--- src/rtl/mcu_int_pkg.sv ---
// Shared constants, FSM encoding and vector helper for the 8051-style interrupt controller.
package mcu_int_pkg;

  localparam int unsigned NUM_SRC = 5;

  // Source index doubles as polling order: lower index wins within a level.
  localparam logic [2:0] SRC_IE0 = 3'd0;
  localparam logic [2:0] SRC_TF0 = 3'd1;
  localparam logic [2:0] SRC_IE1 = 3'd2;
  localparam logic [2:0] SRC_TF1 = 3'd3;
  localparam logic [2:0] SRC_SI  = 3'd4;

  localparam int unsigned IE_EA  = 7;
  localparam int unsigned IE_ES  = 4;
  localparam int unsigned IE_ET1 = 3;
  localparam int unsigned IE_EX1 = 2;
  localparam int unsigned IE_ET0 = 1;
  localparam int unsigned IE_EX0 = 0;

  localparam int unsigned IP_PS  = 4;
  localparam int unsigned IP_PT1 = 3;
  localparam int unsigned IP_PX1 = 2;
  localparam int unsigned IP_PT0 = 1;
  localparam int unsigned IP_PX0 = 0;

  typedef enum logic [0:0] {
    StIdle,
    StReq
  } int_state_e;

  function automatic logic [15:0] vec_addr(input logic [2:0]  idx,
                                           input logic [15:0] base,
                                           input logic [15:0] stride);
    return base + 16'(idx) * stride;
  endfunction

endpackage

--- src/rtl/mcu_int_extsync.sv ---
// External interrupt pin synchroniser with falling-edge latch or low-level follow.
module mcu_int_extsync
  import mcu_int_pkg::*;
#(
  parameter int unsigned SYNC_STAGES = 2
) (
  input  logic clk,
  input  logic rst,
  input  logic pin_n,
  input  logic edge_mode,
  input  logic clr,
  output logic flag
);

  logic [SYNC_STAGES-1:0] sync_q;
  logic                   prev_q;
  logic                   flag_q;
  logic                   flag_d;
  logic                   synced;
  logic                   fall;

  assign synced = sync_q[SYNC_STAGES-1];
  assign fall   = prev_q & ~synced;

  // A new edge in the same cycle as an ack clear keeps the flag set.
  always_comb begin
    flag_d = flag_q;
    if (edge_mode) begin
      flag_d = fall | (flag_q & ~clr);
    end else begin
      flag_d = ~synced;
    end
  end

  always_ff @(posedge clk or posedge rst) begin
    if (rst) begin
      sync_q <= '1;
      prev_q <= 1'b1;
      flag_q <= 1'b0;
    end else begin
      sync_q <= {sync_q[SYNC_STAGES-2:0], pin_n};
      prev_q <= synced;
      flag_q <= flag_d;
    end
  end

  assign flag = flag_q;

endmodule

--- src/rtl/mcu_int_ctrl.sv ---
// 8051-style interrupt controller: flag latching, two-level priority, req/ack to the CPU.
// Define MCU_INT_SERIAL_EN to add the serial (RI|TI) source on port ri_ti.
module mcu_int_ctrl
  import mcu_int_pkg::*;
#(
  parameter int unsigned SYNC_STAGES   = 2,
  parameter logic [15:0] VECTOR_BASE   = 16'h0003,
  parameter logic [15:0] VECTOR_STRIDE = 16'd8
) (
  input  logic        clk,
  input  logic        rst,
  input  logic        int0_n,
  input  logic        int1_n,
  input  logic        tf0_set,
  input  logic        tf1_set,
  input  logic [7:0]  ie,
  input  logic [4:0]  ip,
  input  logic [1:0]  it,
  input  logic        int_ack,
  input  logic        reti,
`ifdef MCU_INT_SERIAL_EN
  input  logic        ri_ti,
`endif
  output logic        int_req,
  output logic [15:0] int_vector,
  output logic [3:0]  flags,
  output logic [1:0]  in_service
);

  int_state_e         state_q, state_d;
  logic [2:0]         win_idx_q, win_idx_d;
  logic               win_hi_q, win_hi_d;
  logic [15:0]        vec_q, vec_d;
  logic [1:0]         is_q, is_d;
  logic [1:0]         tf_q;

  logic               ie0_flag, ie1_flag, si_flag;
  logic [NUM_SRC-1:0] pend, elig, hi_elig, lo_elig, pick, clr;
  logic [2:0]         win_idx;
  logic               ack_ok;
  logic               unused_ie;

  assign unused_ie = ^ie[6:5];

`ifdef MCU_INT_SERIAL_EN
  assign si_flag = ri_ti;
`else
  assign si_flag = 1'b0;
`endif

  assign ack_ok = (state_q == StReq) & int_ack;

  always_comb begin
    clr = '0;
    for (int i = 0; i < NUM_SRC; i++) begin
      clr[i] = ack_ok & (win_idx_q == 3'(i));
    end
  end

  mcu_int_extsync #(
    .SYNC_STAGES(SYNC_STAGES)
  ) u_ext0 (
    .clk      (clk),
    .rst      (rst),
    .pin_n    (int0_n),
    .edge_mode(it[0]),
    .clr      (clr[SRC_IE0]),
    .flag     (ie0_flag)
  );

  mcu_int_extsync #(
    .SYNC_STAGES(SYNC_STAGES)
  ) u_ext1 (
    .clk      (clk),
    .rst      (rst),
    .pin_n    (int1_n),
    .edge_mode(it[1]),
    .clr      (clr[SRC_IE1]),
    .flag     (ie1_flag)
  );

  assign pend = {si_flag, tf_q[1], ie1_flag, tf_q[0], ie0_flag};

  // IE and IP bit positions line up with the source index.
  always_comb begin
    elig = '0;
    for (int i = 0; i < NUM_SRC; i++) begin
      elig[i] = pend[i] & ie[IE_EA] & ie[i] & (ip[i] ? ~is_q[1] : ~|is_q);
    end
  end

  assign hi_elig = elig & ip;
  assign lo_elig = elig & ~ip;
  assign pick    = (|hi_elig) ? hi_elig : lo_elig;

  always_comb begin
    win_idx = SRC_IE0;
    for (int i = NUM_SRC - 1; i >= 0; i--) begin
      if (pick[i]) win_idx = 3'(i);
    end
  end

  always_comb begin
    state_d   = state_q;
    win_idx_d = win_idx_q;
    win_hi_d  = win_hi_q;
    vec_d     = vec_q;
    is_d      = is_q;

    // RETI retires the innermost level before a same-cycle ack adds one.
    if (reti) begin
      if (is_q[1]) is_d[1] = 1'b0;
      else         is_d[0] = 1'b0;
    end
    if (ack_ok) begin
      if (win_hi_q) is_d[1] = 1'b1;
      else          is_d[0] = 1'b1;
    end

    unique case (state_q)
      StIdle: begin
        if (|elig) begin
          state_d   = StReq;
          win_idx_d = win_idx;
          win_hi_d  = |hi_elig;
          vec_d     = vec_addr(win_idx, VECTOR_BASE, VECTOR_STRIDE);
        end
      end
      StReq: begin
        if (ack_ok || !elig[win_idx_q]) state_d = StIdle;
      end
      default: state_d = StIdle;
    endcase
  end

  always_ff @(posedge clk or posedge rst) begin
    if (rst) begin
      state_q   <= StIdle;
      win_idx_q <= SRC_IE0;
      win_hi_q  <= 1'b0;
      vec_q     <= 16'h0000;
      is_q      <= 2'b00;
      tf_q      <= 2'b00;
    end else begin
      state_q   <= state_d;
      win_idx_q <= win_idx_d;
      win_hi_q  <= win_hi_d;
      vec_q     <= vec_d;
      is_q      <= is_d;
      tf_q[0]   <= tf0_set | (tf_q[0] & ~clr[SRC_TF0]);
      tf_q[1]   <= tf1_set | (tf_q[1] & ~clr[SRC_TF1]);
    end
  end

  assign int_req    = (state_q == StReq);
  assign int_vector = vec_q;
  assign flags      = {tf_q[1], ie1_flag, tf_q[0], ie0_flag};
  assign in_service = is_q;

endmodule

--- config.mk ---
export PLATFORM = asap7
export DESIGN_NAME = mcu_int_ctrl
export DESIGN_NICKNAME = d
export VERILOG_FILES = /design/src/rtl/mcu_int_pkg.sv /design/src/rtl/mcu_int_extsync.sv /design/src/rtl/mcu_int_ctrl.sv
export SDC_FILE = /design/constraint.sdc
export NUM_CORES = 1
export LEC_CHECK = 0
export BUFFER_PORTS_ARGS = -buffer_cell BUFx4_ASAP7_75t_R
export CAP_MARGIN = 40
export CORE_MARGIN = 1.5
export CORE_UTILIZATION = 45
export CORNER = TC
export DETAILED_ROUTE_END_ITERATION = 6
export PLACE_DENSITY = 0.76
export SYNTH_ARGS = -nofsm -noshare
export SYNTH_HDL_FRONTEND = slang
export SYNTH_HIERARCHICAL = 1
export SYNTH_MINIMUM_KEEP_SIZE = 0
export SYNTH_SLANG_ARGS = --single-unit
--- constraint.sdc ---
# times in ps, capacitances in fF
create_clock -name clk -period 249 [get_ports clk]
set_clock_uncertainty 20 [all_clocks]
set_input_delay 37.35 -clock clk [delete_from_list [all_inputs] [get_ports clk]]
set_output_delay 37.35 -clock clk [all_outputs]
set_load 5 [all_outputs]
==> results of run 1 <==
repair_timing:
item                                    CTS  global route
setup buffers                             2             3
endpoints found under the setup margin    8            10
endpoints found under the hold margin    22             2
gates resized for setup                   7             1
hold buffers                              9             2
pin swaps                                 5             1
layer usage:
| layer | wire, µm | vias to the layer above | GRT usage [%] |
|---|---|---|---|
| M3 | 184 | 97 | 11.58 |
| M6 | 0 | 0 | 0 |
| M4 | 42 | 23 | 2.862 |
| M1 | - | 512 | - |
| M2 | 123 | 668 | 12.57 |
| M5 | 17 | 0 | 1.711 |
| M7 | 0 | - | 0 |
final cells by class:
cell class,instances,share of cell area [%]
Inverter,26,5.648
Timing Repair Buffer,56,23.17
Sequential cell,17,28.37
Tap cell,42,5.392
Multi-Input combinational cell,61,29.97
Clock buffer,4,1.861
Tie cell,29,5.584
where the power goes:
part	internal [mW]	leakage, nW	total [mW]	switching (mW)
Clock	0.0292	0.512	0.0555	0.0263
Sequential	0.0941	3.11	0.113	0.0185
Combinational	0.112	14.4	0.222	0.110
Total	0.235	18.0	0.390	0.155
flip-flops by register name, indices dropped and copies added (netlist names), 2 cells and up:
| signal | cells |
|---|---|
| in_service | 2 |
| tf_q | 2 |
| u_ext1/sync_q | 2 |
| u_ext0/sync_q | 2 |
| int_vector | 2 |
worst max-delay path: cells and delay by family (launching register included):
kind	cells	cell delay (ps)
compound gates	2	46
flops	1	85
simple gates	3	106
how the worst max path moves through the flow:
| stage | end | cells after the start |
|---|---|---|
| finish | int_vector[3] | 5 |
| global route | int_vector[3] | 5 |
| CTS | int_vector[3] | 5 |
| detailed placement | int_vector[3] | 5 |
| global placement | int_vector[3] | 5 |
| floorplan | int_vector[3] | 6 |
cells by family after synthesis:
family	share of synthesized area [%]
buffers and inverters	15.87
AND/OR/NAND/NOR	22.84
other	1.101
flip-flops	40.55
AO/OA/AOI/OAI	19.63
through the flow:
step	setup WS, ps	area (µm²)	hold slack, ps	TNS (ps)
floorplan	-6.835	17.07	6.647	-12.36
global placement	-18.55	20.91	27.27	-66.11
detailed placement	-20.54	20.91	28.24	-74.81
CTS	-21.77	22.29	0.01846	-91.15
global route	-26.94	22.72	0.1410	-121.2
finish	-21.91	22.72	0.8753	-87.26
cell usage in the layout (no fill, tap or decap), drive strengths merged, types with 2 or more instances in the layout:
master,instances
NAND2,12
OR4,7
NOR2,2
INV,26
AND3,2
OR2,3
AO32,5
TIEHI,17
AND2,4
TIELO,12
AND5,2
OA21,3
AO31,2
AND4,3
BUF,60
OA211,2
DFFASRHQN,17
AO21,5
==> key figures, run 1 <==
Die
  • Die Span X: 8.942 µm
  • Die Area: 79.96 µm²
  • Initial core utilization: 47.62%
  • Io pins: 46
  • Die Y-Extent: 8.942 µm
  • Site row count: 21
  • Placeable Area: 33.37 µm²

Place
  • DP Wirelength: 305.9 µm
  • Inst Count DP: 215
  • # port buffers: 29
  • Placer Congestion: 0.4926

Worst hold path
  • Hold Path Cell Cnt: 3
  • HP Start: it[0]
  • Hold Path Class: in2reg
  • WHS Endpoint: u_ext0/flag

Logic synthesis
  • Cell count after synthesis: 125
  • Flop and latch count out of synthesis: 17
  • Most instantiated library cell after synthesis: INVx1
  • Synth Flop Type: DFFASRHQNx1
  • Area leader, netlist: DFFASRHQNx1
  • Post-synth ARST share: 100.0%
  • Post-synthesis sequential area ratio: 40.55%
  • Area contributors post-synth: DFFASRHQNx1 (41%), BUFx2 (7.3%), INVx1 (6.3%)
  • Synth cell types: 31
  • YS warnings: 34
  • Share of the synthesized area in the top cell type: 40.55%
  • Mapped Avg Cell Area: 0.1271 µm²
  • Post-Syn Area: 15.89 µm²
  • Synth cell count leaders: INVx1 (23), DFFASRHQNx1 (17), BUFx2 (16)

Critical path
  • Worst Setup End Kind: flip-flop
  • WS Path Type: reg2reg
  • Critical path required time: 260 ps
  • FF-to-FF Start: in_service[1]
  • RR Endpoint: int_vector[3]
  • Arrival time of the worst setup path: 282 ps
  • Cells on worst reg2reg path: 5
  • Reg2Reg Setup Slack: -22 ps
  • Crit path largest cell delay: 85 ps
  • Cells along the critical path: AND4x2 > AND2x2 > OR4x1 > AOI221x1 > OA211x2
  • Startpoint Class: flip-flop
  • Critical path launch point: in_service[1]
  • Critical-path top delay cell: DFFASRHQNx1
  • Max FO, Critical Path: 5

Route
  • Final ANT Viol Nets: 0
  • Vias per cell: 5.532
  • Drt drc: 0
  • Final wirelength: 367 µm
  • DRT iter0 DRCs: 27
  • DR WL/cell: 1.562 µm
  • Router iterations before antenna repair: 3
  • DR vias: 1300

Global routing
  • Overall routing resource usage: 5.864%
  • Number of global-route vias before repair: 1275
  • First-pass GRT wire length: 603 µm
  • Largest net degree at the start of global routing: 11
  • Global route overflow: 0

Finish
  • # diodes: 0
  • Multi-input logic area: 6.809 µm²
  • Filler instances: 181
  • Area Growth Syn to Fin: 42.94%
  • Final Non-Filler Cells: 235
  • Share of cells above drive strength 1: 46.63%
  • NumNets Final: 217
  • Reg area: 6.444 µm²
  • Final core utilization: 68.06%

Clock tree
  • Htree depth: 1
  • Worst-Skew Late Latency: 46 ps
  • CTS max path bufs: 2
  • Clk root buf: BUFx2
  • Clk sinks: 17
  • Total CTS buffers: 3
  • Clock slew at reported path FFs: 28 ps
  • TritonCTS clock tree: done

Run status
  • Outcome: finished, violations left
  • Failing checks: negative setup slack

Power and ir drop
  • PD cells: 17160 nW/µm²
  • Leak: 17.99 nW
  • Total power draw: 0.3899 mW
  • Peak supply drop: 0.01178 V

Timing
  • Crit path time final: 270.9 ps
  • Setup WS post-layout: -21.91 ps
  • Final count of hold timing violations: 0
  • Worst slew margin: 76.30%
  • Final setup violating endpoints: 6
  • Final Cycle Share: 108.8%
  • Slew Limit Fails: 0
  • Maximum clock rate: 3.691 GHz
  • RSZ-0062 raised after global routing: yes
  • Worst slew pin tran: 75.85 ps

Flow run
  • # Max-Cap Violations: 0
Note: power is estimated with default switching activity, not from simulation.
==> run 2: changes to the inputs <==
BUFFER_PORTS_ARGS = -buffer_cell BUFx2_ASAP7_75t_R   (was -buffer_cell BUFx4_ASAP7_75t_R)
CELL_PAD_IN_SITES_DETAIL_PLACEMENT = 0   (was unset)
CELL_PAD_IN_SITES_GLOBAL_PLACEMENT = 2   (was unset)
CORE_UTILIZATION = 27   (was 45)
SYNTH_HIERARCHICAL = unset   (was 1)
SYNTH_MINIMUM_KEEP_SIZE = unset   (was 0)
==> key figures, run 2 <==
Power and ir drop
  • PD cells: 16210 nW/µm² (was 17160 nW/µm²)
  • Leak: 16.30 nW (was 17.99 nW)
  • Peak supply drop: 0.002541 V (was 0.01178 V)

Place
  • Place WS: -25.11 ps (was -20.54 ps)
  • # port buffers: 29 (unchanged)
  • DP Wirelength: 312 µm (was 305.9 µm)
  • Placer Congestion: 0.5233 (was 0.4926)

Critical path
  • Startpoint Class: flip-flop (unchanged)
  • WS Path Type: reg2reg (unchanged)
  • Critical path required time: 263 ps (was 260 ps)
  • FF-to-FF Start: in_service[0] (was in_service[1])
  • Critical path launch point: in_service[0] (was in_service[1])
  • Worst Setup End Kind: flip-flop (unchanged)
  • Arrival time of the worst setup path: 288 ps (was 282 ps)
  • Max FO, Critical Path: 6 (was 5)
  • Reg2Reg Setup Slack: -25 ps (was -22 ps)

Logic synthesis
  • Mapped Avg Cell Area: 0.1320 µm² (was 0.1271 µm²)
  • Largest family of logic cells by synthesized area: simple AND/OR/NAND/NOR gates (unchanged)
  • Flop and latch count out of synthesis: 17 (unchanged)
  • Share of the synthesized area in the top cell type: 43.21% (was 40.55%)
  • Compound-Gate Fraction of Synth Area: 17.99% (was 19.63%)
  • Synth cell count leaders: INVx1 (21), DFFASRHQNx1 (17), BUFx2 (16) (was INVx1 (23), DFFASRHQNx1 (17), BUFx2 (16))
  • YS warnings: 1 (was 34)
  • Synth cell types: 26 (was 31)
  • Most instantiated library cell after synthesis: INVx1 (unchanged)
  • Simple-gate share of the synthesized area: 23.46% (was 22.84%)
  • Post-Syn Area: 14.92 µm² (was 15.89 µm²)
  • Cell count after synthesis: 113 (was 125)
  • Area leader, netlist: DFFASRHQNx1 (unchanged)
  • Post-synth ARST share: 100.0% (unchanged)
  • Post-synthesis sequential area ratio: 43.21% (was 40.55%)
  • Synth Flop Type: DFFASRHQNx1 (unchanged)
  • XOR/XNOR Fraction of Synth Area: 0% (unchanged)
  • Area contributors post-synth: DFFASRHQNx1 (43%), BUFx2 (7.8%), INVx1 (6.2%) (was DFFASRHQNx1 (41%), BUFx2 (7.3%), INVx1 (6.3%))
  • Post-synthesis adder-cell area fraction: 0% (unchanged)

Global routing
  • Number of global-route vias before repair: 1235 (was 1275)
  • Global route overflow: 0 (unchanged)
  • Largest net degree at the start of global routing: 12 (was 11)
  • Overall routing resource usage: 4.210% (was 5.864%)
  • First-pass GRT wire length: 597 µm (was 603 µm)

Run status
  • Failing checks: negative setup slack (unchanged)
  • Outcome: finished, violations left (unchanged)

Clock tree
  • Clk root buf: BUFx2 (unchanged)
  • CTS max path bufs: 2 (unchanged)
  • Total CTS buffers: 3 (unchanged)
  • Clock slew at reported path FFs: 33 ps (was 28 ps)
  • TritonCTS clock tree: done (unchanged)
  • Worst-Skew Late Latency: 46 ps (about the same)
  • Clk sinks: 17 (unchanged)
  • Htree depth: 1 (unchanged)

Route
  • Router iterations before antenna repair: 2 (was 3)
  • Vias per cell: 5.120 (was 5.532)
  • DRT iter0 DRCs: 9 (was 27)
  • Drt drc: 0 (unchanged)
  • DR WL/cell: 1.480 µm (was 1.562 µm)
  • Final ANT Viol Nets: 0 (unchanged)
  • Final wirelength: 370 µm (was 367 µm)
  • DR vias: 1280 (was 1300)

Die
  • Io pins: 46 (unchanged)
  • Initial core utilization: 27.66% (was 47.62%)
  • Placeable Area: 53.93 µm² (was 33.37 µm²)
  • Die Area: 108.8 µm² (was 79.96 µm²)
  • Die Span X: 10.43 µm (was 8.942 µm)
  • Site row count: 27 (was 21)
  • Die Y-Extent: 10.43 µm (was 8.942 µm)

Finish
  • Most frequent cells in the layout: BUFx2 (47), BUFx3 (22), INVx1 (18) (was BUFx4 (26), INVx1 (18), DFFASRHQNx1 (17), TIEHIx1 (17), BUFx3 (16))
  • Final core utilization: 41.63% (was 68.06%)
  • # diodes: 0 (unchanged)
  • Area Growth Syn to Fin: 50.54% (was 42.94%)
  • NumNets Final: 220 (was 217)
  • Share of cells above drive strength 1: 46.43% (was 46.63%)
  • Most common cell after layout, fill and taps aside: BUFx2 (was BUFx4)

Timing
  • Worst slew margin: 68.32% (was 76.30%)
  • Crit path time final: 274.1 ps (was 270.9 ps)
  • Worst slew pin tran: 101.4 ps (was 75.85 ps)
  • Final setup violating endpoints: 4 (was 6)
  • Setup WS post-layout: -25.12 ps (was -21.91 ps)
  • Final count of hold timing violations: 0 (unchanged)
  • Slew Limit Fails: 0 (unchanged)
  • RSZ-0062 raised after global routing: yes (unchanged)
  • Final Cycle Share: 110.1% (was 108.8%)
  • Maximum clock rate: 3.648 GHz (was 3.691 GHz)

Worst hold path
  • Hold Path Class: in2async (was in2reg)

Flow run
  • # Max-Cap Violations: 0 (unchanged)
## run 2: changes by cell type after synthesis, moves of 2 or more
cell	previous run	this run
AND4x2	3	0
INVx1	23	21
AND4x1	0	6
TIEHIx1	3	1
AOI211x1	0	2
OA211x2	2	0
NAND2x1	10	8
INVx3	2	0
NOR2x1	2	0
AND2x2	4	1
OR3x1	1	3
## run 2: where the power goes
part | switching, mW | leakage [nW] | total, mW | internal [mW]
Combinational | 0.112 | 12.9 | 0.213 | 0.100
Clock | 0.0280 | 0.307 | 0.0425 | 0.0144
Sequential | 0.0151 | 3.09 | 0.109 | 0.0937
Total | 0.156 | 16.3 | 0.364 | 0.208
## run 2: layout make-up
class / instances / area [µm²]
Sequential cell: 17 / 6.444
Clock buffer: 3 / 0.2187
Clock inverter: 1 / 0.08748
Tap cell: 54 / 1.575
Inverter: 23 / 1.079
Multi-Input combinational cell: 55 / 6.357
Fill cell: 321 / 31.48
Timing Repair Buffer: 68 / 5.424
Tie cell: 29 / 1.268
## run 2: stage by stage
step / hold slack [ps] / instances / cell area, µm² / setup TNS, ps / power (mW)
global route: 1.740 / 250 / 22.45 / -126.5 / 0.3795
global placement: 22.79 / 224 / 20.16 / -80.43 / 0.3014
detailed placement: 23.09 / 224 / 20.16 / -83.83 / 0.3019
floorplan: 6.974 / 140 / 16.10 / -75.30 / 0.2436
CTS: 0.6627 / 246 / 21.83 / -88.81 / 0.3553
finish: 3.034 / 250 / 22.45 / -91.54 / 0.3640
## run 2: final timing paths
path | end | cells after the start
worst min-delay path | u_ext1.flag | 3
worst max-delay path | win_idx_q[1] | 6
worst min register to register | u_ext0.sync_q[1] | 1
max in group asynchronous | int_vector[3] | 4
worst max register to register | win_idx_q[1] | 6
min in group clk | u_ext0.flag | 4
## run 2: per-layer routing
metal	vias up	wire, µm	GRT usage (%)
M3	88	164	7.861
M5	0	17	1.862
M2	670	148	9.344
M4	14	40	1.506
M7	-	0	0
M1	508	-	-
M6	0	0	0
## run 2: critical path, stage by stage (launching register included)
cell and delay (ps):
DFFASRHQNx1 74, BUFx3 27, OR2x2 22, AND4x1 21
OR4x2 54, NAND2x2 21, OA21x2 23
## run 2: timing repair
| action | CTS | global route |
|---|---|---|
| pin swaps | 2 | 9 |
| resized for setup | 1 | 7 |
| setup buffers | 2 | 3 |
| hold endpoints to repair | 18 | 1 |
| setup endpoints to repair | 4 | 8 |
| hold buffers | 16 | 1 |
## run 2: cell families after synthesis
| family | Yosys count |
|---|---|
| other | 2 |
| AND/OR/NAND/NOR | 35 |
| AO/OA/AOI/OAI | 20 |
| buffers and inverters | 39 |
| flip-flops | 17 |
==> run 3: changes to the inputs <==
PLACE_DENSITY = 0.75   (was 0.76)
SYNTH_HIERARCHICAL = 1   (was unset)
SYNTH_MINIMUM_KEEP_SIZE = 0   (was unset)
==> key figures, run 3 (synthesized netlist as in run 1, its figures left out) <==
Critical path
  • Critical-path top delay cell: DFFASRHQNx1 (unchanged)
  • Arrival time of the worst setup path: 289 ps (was 288 ps)
  • Cells along the critical path: BUFx6f > NAND2x2 > OR4x1 > AO31x2 > AO21x1 > OA211x2 (was BUFx3 > OR2x2 > AND4x1 > OR4x2 > NAND2x2 > OA21x2)
  • Cells on worst reg2reg path: 6 (unchanged)
  • Max FO, Critical Path: 8 (was 6)
  • Crit path max-delay family: compound AO/OA/AOI/OAI gates (was simple AND/OR/NAND/NOR gates)
  • FF-to-FF Start: in_service[1] (was in_service[0])
  • Critical path required time: 271 ps (was 263 ps)
  • WP buf/inv: 1 (unchanged)
  • RR Endpoint: int_vector[3] (was win_idx_q[1])
  • Startpoint Class: flip-flop (unchanged)
  • Reg2Reg Setup Slack: -18 ps (was -25 ps)
  • Critical path launch point: in_service[1] (was in_service[0])
  • Crit path largest cell delay: 63 ps (was 74 ps)
  • CP Depth: 6 (unchanged)
  • Worst Setup End Kind: flip-flop (unchanged)
  • WS Path Type: reg2reg (unchanged)

Power and ir drop
  • Peak supply drop: 0.004078 V (was 0.002541 V)
  • PD cells: 16940 nW/µm² (was 16210 nW/µm²)
  • Leak: 16.84 nW (was 16.30 nW)
  • Total power draw: 0.3826 mW (was 0.3640 mW)

Timing
  • Final setup violating endpoints: 5 (was 4)
  • RSZ-0062 raised after global routing: yes (unchanged)
  • Maximum clock rate: 3.743 GHz (was 3.648 GHz)
  • Final Cycle Share: 107.3% (was 110.1%)
  • Final count of hold timing violations: 0 (unchanged)
  • Worst slew pin tran: 78.96 ps (was 101.4 ps)
  • Slew Limit Fails: 0 (unchanged)
  • Crit path time final: 267.2 ps (was 274.1 ps)
  • Setup WS post-layout: -18.18 ps (was -25.12 ps)
  • Worst slew margin: 75.32% (was 68.32%)

Clock tree
  • Worst-Skew Late Latency: 46 ps (about the same)
  • Clk sinks: 17 (unchanged)
  • Htree depth: 1 (unchanged)
  • CTS max path bufs: 2 (unchanged)
  • TritonCTS clock tree: done (unchanged)
  • Clk root buf: BUFx2 (unchanged)
  • Clock slew at reported path FFs: 32 ps (was 33 ps)
  • Total CTS buffers: 3 (unchanged)

Place
  • DP Wirelength: 322.7 µm (was 312 µm)
  • Placer Congestion: 0.4819 (was 0.5233)
  • Inst Count DP: 229 (was 224)
  • # port buffers: 29 (unchanged)

Die
  • Site row count: 27 (unchanged)
  • Placeable Area: 55.51 µm² (was 53.93 µm²)
  • Die Area: 113.9 µm² (was 108.8 µm²)
  • Die Span X: 10.67 µm (was 10.43 µm)
  • Initial core utilization: 28.63% (was 27.66%)
  • Io pins: 46 (unchanged)
  • Die Y-Extent: 10.67 µm (was 10.43 µm)

Run status
  • Outcome: finished, violations left (unchanged)
  • Failing checks: negative setup slack (unchanged)

Route
  • Router iterations before antenna repair: 2 (unchanged)
  • Final ANT Viol Nets: 0 (unchanged)
  • Vias per cell: 5.396 (was 5.120)
  • Post-route M2 wirelength: 137 µm (was 148 µm)
  • Wire length on M3: 190 µm (was 164 µm)
  • Routed M4 length: 35 µm (was 40 µm)
  • DRT iter0 DRCs: 29 (was 9)
  • DR WL/cell: 1.560 µm (was 1.480 µm)
  • DR vias: 1349 (was 1280)
  • Drt drc: 0 (unchanged)
  • Final wirelength: 390 µm (was 370 µm)

Global routing
  • Number of global-route vias before repair: 1336 (was 1235)
  • First-pass GRT wire length: 609 µm (was 597 µm)
  • Global route overflow: 0 (unchanged)
  • Overall routing resource usage: 4.251% (was 4.210%)
  • Largest net degree at the start of global routing: 11 (was 12)

Finish
  • Most common cell after layout, fill and taps aside: BUFx2 (unchanged)
  • NumNets Final: 220 (unchanged)
  • Share of cells above drive strength 1: 46.94% (was 46.43%)
  • Final Non-Filler Cells: 250 (unchanged)
  • Most frequent cells in the layout: BUFx2 (42), INVx1 (19), DFFASRHQNx1 (17), TIEHIx1 (17), BUFx3 (17) (was BUFx2 (47), BUFx3 (22), INVx1 (18))
  • # diodes: 0 (unchanged)
  • Area Growth Syn to Fin: 42.11% (was 50.54%)

Worst hold path
  • Hold Path Class: in2async (unchanged)

Flow run
  • # Max-Cap Violations: 0 (unchanged)
## run 3: worst register-to-register path, delay by kind of cell, from the launching register on
family	cells	stage delay [ps]
buffers and inverters	1	23
AND/OR/NAND/NOR	2	64
AO/OA/AOI/OAI	3	96
flip-flops	1	63
## run 3: worst max-delay path by stage
stage / endpoint / slack [ps]
after global routing: int_vector[3] / -22
after floorplan: int_vector[3] / -7
after CTS: int_vector[3] / -16
after global placement: int_vector[3] / -25
final: int_vector[3] / -18
after detailed placement: int_vector[3] / -25
## run 3: layout make-up
cell class / count / area, µm²
multi-input combinational: 61 / 6.867
sequential: 17 / 6.444
tie: 29 / 1.268
inverter: 26 / 1.268
timing repair buffer: 59 / 4.739
clock buffer: 4 / 0.4228
fill: 310 / 32.92
tap: 54 / 1.575
## run 3: layer usage
| layer | GRT usage [%] | part of all wire (%) | up-vias |
|---|---|---|---|
| M7 | 0 | 0 | - |
| M4 | 1.756 | 9.0 | 24 |
| M5 | 2.001 | 6.9 | 0 |
| M2 | 8.368 | 35 | 712 |
| M1 | - | - | 518 |
| M6 | 0 | 0 | 0 |
| M3 | 8.613 | 49 | 95 |
## run 3: metrics by stage
| stage | cell area [µm²] | setup slack (ps) | util [%] | hold slack [ps] | TNS (ps) |
|---|---|---|---|---|---|
| final | 22.58 | -18.18 | 40.69 | 0.3609 | -60.10 |
| after global routing | 22.58 | -22.07 | 40.69 | 0.3966 | -87.10 |
| after CTS | 22.44 | -16.32 | 40.43 | 0.4204 | -56.03 |
| after detailed placement | 20.59 | -25.26 | 37.09 | 22.85 | -100.4 |
| after global placement | 20.59 | -25.11 | 37.09 | 22.81 | -103.6 |
| after floorplan | 17.07 | -6.835 | - | 6.647 | -12.36 |
## run 3: power by group
group / total (mW) / switching, mW / leakage, nW / internal (mW)
registers: 0.111 / 0.0172 / 3.11 / 0.0941
clock network: 0.0552 / 0.0260 / 0.512 / 0.0292
logic: 0.216 / 0.112 / 13.2 / 0.104
## run 3: what timing repair did
action | in CTS | in global routing
endpoints found under the hold margin | 26 | 1
setup endpoints to repair | 6 | 9
resized for setup | 6 | 4
pin swaps | 8 | 0
hold buffers | 13 | 1
setup buffers | 3 | 0
